===== src/rtl/fused_fp_add_issue.sv =====
// Operand issue stage for the fused multi-precision FP adder: a 2-entry
// valid/ready buffer that classifies every lane of both operands at push.
module fused_fp_add_issue #(
  parameter int unsigned DEPTH = 2,
  localparam int unsigned FP32_WIDTH = 32,
  localparam int unsigned CONFIG_WIDTH = 3,
  localparam int unsigned ROUND_TYPE_WIDTH = 3
) (
  input  logic                        CLK,
  input  logic                        RST,
  input  logic                        SYNC_CLR,
  input  logic                        IN_VALID,
  output logic                        IN_READY,
  input  logic [FP32_WIDTH-1:0]       IN1,
  input  logic [FP32_WIDTH-1:0]       IN2,
  input  logic [CONFIG_WIDTH-1:0]     CONFIG_FP,
  input  logic [ROUND_TYPE_WIDTH-1:0] ROUND_TYPE,
  output logic                        OUT_VALID,
  input  logic                        OUT_READY,
  output logic [FP32_WIDTH-1:0]       OUT_IN1,
  output logic [FP32_WIDTH-1:0]       OUT_IN2,
  output logic [CONFIG_WIDTH-1:0]     OUT_CONFIG,
  output logic [ROUND_TYPE_WIDTH-1:0] OUT_ROUND,
  output logic [3:0]                  OUT_LANE_MASK,
  output logic [7:0]                  OUT_ZERO,
  output logic [7:0]                  OUT_SUBN,
  output logic [7:0]                  OUT_INF,
  output logic [7:0]                  OUT_NAN
);

  localparam logic [CONFIG_WIDTH-1:0] CFG_FP16 = 3'd1;
  localparam logic [CONFIG_WIDTH-1:0] CFG_BF16 = 3'd2;
  localparam logic [CONFIG_WIDTH-1:0] CFG_E4M3 = 3'd3;
  localparam logic [CONFIG_WIDTH-1:0] CFG_E5M2 = 3'd4;

  typedef struct packed {
    logic [FP32_WIDTH-1:0]       in1;
    logic [FP32_WIDTH-1:0]       in2;
    logic [CONFIG_WIDTH-1:0]     cfg;
    logic [ROUND_TYPE_WIDTH-1:0] rnd;
    logic [3:0]                  mask;
    logic [7:0]                  zero;
    logic [7:0]                  subn;
    logic [7:0]                  inf;
    logic [7:0]                  nan;
  } issue_entry_t;

  typedef struct packed {
    logic [3:0] zero;
    logic [3:0] subn;
    logic [3:0] inf;
    logic [3:0] nan;
  } lane_flags_t;

  // Per-lane class as {nan, inf, subn, zero}; E4M3 has no infinity and only S.1111.111 is NaN.
  function automatic logic [3:0] lane_cls(input logic e_ones, input logic e_zero,
                                          input logic m_zero, input logic m_ones,
                                          input logic e4m3);
    lane_cls = 4'b0000;
    if (e_zero) begin
      lane_cls = m_zero ? 4'b0001 : 4'b0010;
    end else if (e_ones) begin
      if (e4m3) lane_cls = m_ones ? 4'b1000 : 4'b0000;
      else      lane_cls = m_zero ? 4'b0100 : 4'b1000;
    end
  endfunction

  function automatic lane_flags_t classify(input logic [FP32_WIDTH-1:0] x,
                                           input logic [CONFIG_WIDTH-1:0] cfg);
    logic [3:0] c [4];
    logic [7:0] b;
    for (int i = 0; i < 4; i++) c[i] = 4'b0000;
    case (cfg)
      CFG_FP16: begin
        c[0] = lane_cls(&x[14:10], ~|x[14:10], ~|x[9:0], &x[9:0], 1'b0);
        c[2] = lane_cls(&x[30:26], ~|x[30:26], ~|x[25:16], &x[25:16], 1'b0);
      end
      CFG_BF16: begin
        c[0] = lane_cls(&x[14:7], ~|x[14:7], ~|x[6:0], &x[6:0], 1'b0);
        c[2] = lane_cls(&x[30:23], ~|x[30:23], ~|x[22:16], &x[22:16], 1'b0);
      end
      CFG_E4M3: begin
        for (int i = 0; i < 4; i++) begin
          b = x[8*i +: 8];
          c[i] = lane_cls(&b[6:3], ~|b[6:3], ~|b[2:0], &b[2:0], 1'b1);
        end
      end
      CFG_E5M2: begin
        for (int i = 0; i < 4; i++) begin
          b = x[8*i +: 8];
          c[i] = lane_cls(&b[6:2], ~|b[6:2], ~|b[1:0], &b[1:0], 1'b0);
        end
      end
      default: c[0] = lane_cls(&x[30:23], ~|x[30:23], ~|x[22:0], &x[22:0], 1'b0);
    endcase
    for (int i = 0; i < 4; i++) begin
      classify.nan[i]  = c[i][3];
      classify.inf[i]  = c[i][2];
      classify.subn[i] = c[i][1];
      classify.zero[i] = c[i][0];
    end
  endfunction

  function automatic logic [3:0] lane_mask(input logic [CONFIG_WIDTH-1:0] cfg);
    case (cfg)
      CFG_FP16, CFG_BF16: lane_mask = 4'b0101;
      CFG_E4M3, CFG_E5M2: lane_mask = 4'b1111;
      default:            lane_mask = 4'b0001;
    endcase
  endfunction

  issue_entry_t head, tail, new_entry;
  lane_flags_t  f1_c, f2_c;
  logic [1:0]   occ, occ_nxt;
  logic         out_valid, in_ready;
  logic         push, pop, load_head, load_tail, head_from_tail;

  // Entry built from the upstream operands, classified before it is stored.
  always_comb begin
    f1_c = classify(IN1, CONFIG_FP);
    f2_c = classify(IN2, CONFIG_FP);
    new_entry      = '0;
    new_entry.in1  = IN1;
    new_entry.in2  = IN2;
    new_entry.cfg  = CONFIG_FP;
    new_entry.rnd  = ROUND_TYPE;
    new_entry.mask = lane_mask(CONFIG_FP);
    new_entry.zero = {f2_c.zero, f1_c.zero};
    new_entry.subn = {f2_c.subn, f1_c.subn};
    new_entry.inf  = {f2_c.inf,  f1_c.inf};
    new_entry.nan  = {f2_c.nan,  f1_c.nan};
  end

  // Occupancy / head-tail steering; head is always the registered output entry.
  always_comb begin
    push           = IN_VALID & in_ready;
    pop            = out_valid & OUT_READY;
    occ_nxt        = occ;
    load_head      = 1'b0;
    load_tail      = 1'b0;
    head_from_tail = 1'b0;
    case (occ)
      2'd0: begin
        if (push) begin
          load_head = 1'b1;
          occ_nxt   = 2'd1;
        end
      end
      2'd1: begin
        if (push && pop) begin
          load_head = 1'b1;
        end else if (push) begin
          load_tail = 1'b1;
          occ_nxt   = 2'd2;
        end else if (pop) begin
          occ_nxt = 2'd0;
        end
      end
      default: begin
        if (pop) begin
          load_head      = 1'b1;
          head_from_tail = 1'b1;
          occ_nxt        = 2'd1;
        end
      end
    endcase
  end

  always_ff @(posedge CLK or posedge RST) begin
    if (RST) begin
      head      <= '0;
      tail      <= '0;
      occ       <= 2'd0;
      out_valid <= 1'b0;
      in_ready  <= 1'b1;
    end else if (SYNC_CLR) begin
      occ       <= 2'd0;
      out_valid <= 1'b0;
      in_ready  <= 1'b1;
    end else begin
      occ       <= occ_nxt;
      out_valid <= (occ_nxt != 2'd0);
      in_ready  <= (occ_nxt < 2'(DEPTH));
      if (load_head) head <= head_from_tail ? tail : new_entry;
      if (load_tail) tail <= new_entry;
    end
  end

  assign IN_READY      = in_ready;
  assign OUT_VALID     = out_valid;
  assign OUT_IN1       = head.in1;
  assign OUT_IN2       = head.in2;
  assign OUT_CONFIG    = head.cfg;
  assign OUT_ROUND     = head.rnd;
  assign OUT_LANE_MASK = head.mask;
  assign OUT_ZERO      = head.zero;
  assign OUT_SUBN      = head.subn;
  assign OUT_INF       = head.inf;
  assign OUT_NAN       = head.nan;

endmodule


===== config.mk =====
export PLATFORM = ihp-sg13g2
export DESIGN_NAME = fused_fp_add_issue
export DESIGN_NICKNAME = d
export VERILOG_FILES = /design/src/rtl/fused_fp_add_issue.sv
export SDC_FILE = /design/constraint.sdc
export NUM_CORES = 1
export LEC_CHECK = 0
export BUFFER_PORTS_ARGS = -buffer_cell sg13g2_buf_4
export CORE_MARGIN = 22
export CORE_UTILIZATION = 55
export DETAILED_ROUTE_END_ITERATION = 8
export GPL_TIMING_DRIVEN = 1
export PLACE_DENSITY = 0.8
export SYNTH_ARGS = -nofsm -noshare
export SYNTH_HDL_FRONTEND = slang
export SYNTH_SLANG_ARGS = --single-unit

===== constraint.sdc =====
create_clock -name CLK -period 6 [get_ports CLK]
set_clock_uncertainty 0.1 [all_clocks]
set_input_delay 0.9 -clock CLK [delete_from_list [all_inputs] [get_ports CLK]]
set_output_delay 0.9 -clock CLK [all_outputs]
set_load 0.01 [all_outputs]

==> flow_metrics.tcl <==
set metrics [dict create \
    synth-simple-area-share_pct 18.4 \
    setup_slack_ns 3.25 \
    period_share_pct 45.8 \
    highest_layer "Metal5" \
    synth.area.mux_share_pct 7.08 \
    wl_metal2_mm 21.5 \
    required_ns 6.06 \
    fp.coreArea_um2 34900 \
    nWellTaps 0 \
    path_class "in -> reg" \
    switching_power_uw 912 \
    hold_depth 2 \
    cts_resized 0 \
    cp.arrival_ns 2.81 \
    grt_pass1_vias 9242 \
    power_mw 4.63 \
    dr_wl_metal4_mm 1.50 \
    hp-start "tail[40]$_DFFE_PP0P_" \
    fillers 1623 \
    ctsLongestPathBuffers 3 \
    cp-end-kind "register" \
    finalMaxSlewViolations 0 \
    synth_ff_type "dfrbpq_1" \
    nets 1450 \
    grt_max_degree 9 \
    antenna_left 0 \
    yosysUniqueCellTypes 34 \
    clk_latency_ns 0.30 \
    routed_wl_mm 42.4 \
    cp-start-kind "primary input" \
    grt_pass1_wl_mm 65.2 \
    cts_hold_buf 0 \
    dpl_worst_slack_ns 2.98 \
    r2r_start "occ[1]$_DFF_PP0_" \
    combPwrFrac_pct 16.5 \
    worst_r2r_path_depth 11 \
    yosys_register_bits 214 \
    irDropWorstVdd_mv 5.77 \
    stdcell_count 1375 \
    r2r-end "OUT_LANE_MASK[0]$_DFFE_PP0P_" \
    dr.pass1.iters 4 \
    power.density_nw_per_um2 196 \
    hpwl_mm 33.7 \
    synth_cells 1120 \
    initial_core_util_pct 56.0 \
    clkPwrFrac_pct 24.5 \
    overflow 0 \
    finalHoldViolCount 0 \
    ctsHtreeMaxLevel 2 \
    crit_fanout 8 \
    hold_path.class "reg -> reg" \
    layout_common_cells "dfrbpq_1, a21oi_1, buf_4" \
    synth_compound_area_share_pct 14.7 \
    drv_cap 0 \
    final_common_cell "dfrbpq_1" \
    cts_made_buffers 32 \
    synth_area_per_cell_um2 17.4 \
    fmax_mhz 364 \
    max_slew.worst_pin.slew_ns 0.496 \
    vias 9089 \
    die_y_um 232 \
    n_antenna_cell 0 \
    routabilityCongestion 0.549 \
    drv_fanout 0 \
    cts_setup_buffers 0 \
    die_w_um 232 \
    hold_end "tail[40]$_DFFE_PP0P_" \
    synthesis.nets 1195 \
    setup_viol 0 \
    period_needed_ns 2.75 \
    seq_area_frac_synth_pct 53.7 \
    syn_to_final_growth_pct 20.9 \
    leakagePower_nw 882 \
    io_pins 183 \
    slew_headroom_pct 80.2 \
    p_seq_share_pct 59.0 \
    grt_use_total_pct 10.3 \
    cts_sinks 214 \
    design_area_um2 23600 \
    num_rows 49 \
    yosysWarnings 1 \
    layout-drive-gt1-share_pct 17.0 \
    switching_share_pct 19.7 \
    outcome "finished, final reports clean" \
    setup_tns_ns 0 \
    placed_cell_area_um2 22200 \
    drc 0 \
    dr_wl_metal3_mm 19.4 \
    cts_tree "built" \
    avgRoutedWirePerCell_um 30.9 \
    synth_comb_area_leader "simple AND/OR/NAND/NOR gates" \
    viasPerCell 6.61 \
    synth_area_um2 19500 \
    clk_pin_slew_ns 0.03 \
    port_buffers 182 \
    dieArea_um2 54000 \
    drt_iter0_markers 498 \
    cts-root-buf "buf_8" \
    antenna_found_initial 0 \
    synth_xor_xnor_area_share_pct 0.223 \
    internal_power_mw 3.72 \
    reg2reg_slack_ns 3.71 \
    post-place-cells 1341 \
    rsz0062_at_grt "no" \
]
## per-layer routing
metal	vias to the layer above	global-route usage (%)
Metal5	-	0
Metal4	3	0.122
Metal3	261	16.5
Metal2	4251	25.3
Metal1	4574	-
## critical path, cell delays in order
cell	delay (ns)
buf_4	0.06
nand2b_1	0.15
a221oi_1	0.34
buf_1	0.22
buf_1	0.16
buf_1	0.16
buf_1	0.17
buf_1	0.16
buf_1	0.18
buf_1	0.18
o21ai_1	0.08
o21ai_1	0.04
## synth_stat cells (12+ instances only)
| master | n | area [µm²] |
|---|---|---|
| a21oi_1 | 191 | 1730 |
| a221oi_1 | 15 | 218 |
| a22oi_1 | 18 | 195 |
| and2_1 | 81 | 735 |
| buf_1 | 28 | 203 |
| buf_2 | 47 | 426 |
| buf_4 | 19 | 276 |
| dfrbpq_1 | 214 | 10500 |
| inv_1 | 36 | 196 |
| mux2_1 | 75 | 1360 |
| nand2_1 | 50 | 363 |
| nand3_1 | 25 | 227 |
| nand3b_1 | 12 | 152 |
| nand4_1 | 16 | 174 |
| nor2_1 | 115 | 835 |
| nor3_1 | 22 | 200 |
| o21ai_1 | 72 | 653 |
## final cells by class
type	instances	area (µm²)	area share, %
clock buffers	33	1390	5.88
clock inverters	1	7.26	0.0308
inverters	36	196	0.831
multi-input cells	775	7900	33.5
flip-flops and latches	214	10500	44.4
repair buffers	316	3610	15.3
## logic make-up (layout without fill, tap and decap cells)
family,after synthesis,after routing
xor+xnor,3,3
buf+inv,131,386
simple gates,394,394
mux,76,76
compound gates,302,302
flops,214,214
## flip-flops by register name (all words and copies together) (netlist names)
register	count
OUT_ROUND	3
OUT_IN2	32
OUT_INF	8
OUT_SUBN	8
OUT_VALID	1
IN_READY	1
tail	105
OUT_ZERO	8
OUT_IN1	32
OUT_NAN	8
OUT_CONFIG	3
occ	2
OUT_LANE_MASK	3
## stage by stage
| stage | utilization [%] | hold WS (ns) |
|---|---|---|
| after floorplan | - | 0.161 |
| after global placement | 63.7 | 0.172 |
| after detailed placement | 63.7 | 0.176 |
| after CTS | 67.7 | 0.184 |
| after global routing | 67.7 | 0.197 |
| final | 67.7 | 0.183 |
## power groups by stage
stage / clock network [mW] / logic (mW) / registers (mW)
finish: 1.14 / 0.762 / 2.73
global route: 1.19 / 0.840 / 2.77
CTS: 1.14 / 0.774 / 2.73
detailed placement: 0 / 0.769 / 2.74
global placement: 0 / 0.744 / 2.74
floorplan: 0 / 0.349 / 2.75
## how the worst max path moves through the flow
stage,startpoint,end,cells past startpoint
detailed placement,IN_VALID,OUT_ROUND[1]$_DFFE_PP0P_,12
global route,IN_VALID,OUT_IN1[31]$_DFFE_PP0P_,12
CTS,IN_VALID,OUT_ROUND[1]$_DFFE_PP0P_,12
finish,IN_VALID,OUT_LANE_MASK[0]$_DFFE_PP0P_,12
floorplan,RST,IN_READY$_DFF_PP1_,1
global placement,IN_VALID,OUT_IN2[13]$_DFFE_PP0P_,12
Power figures use the tool's default switching activity.
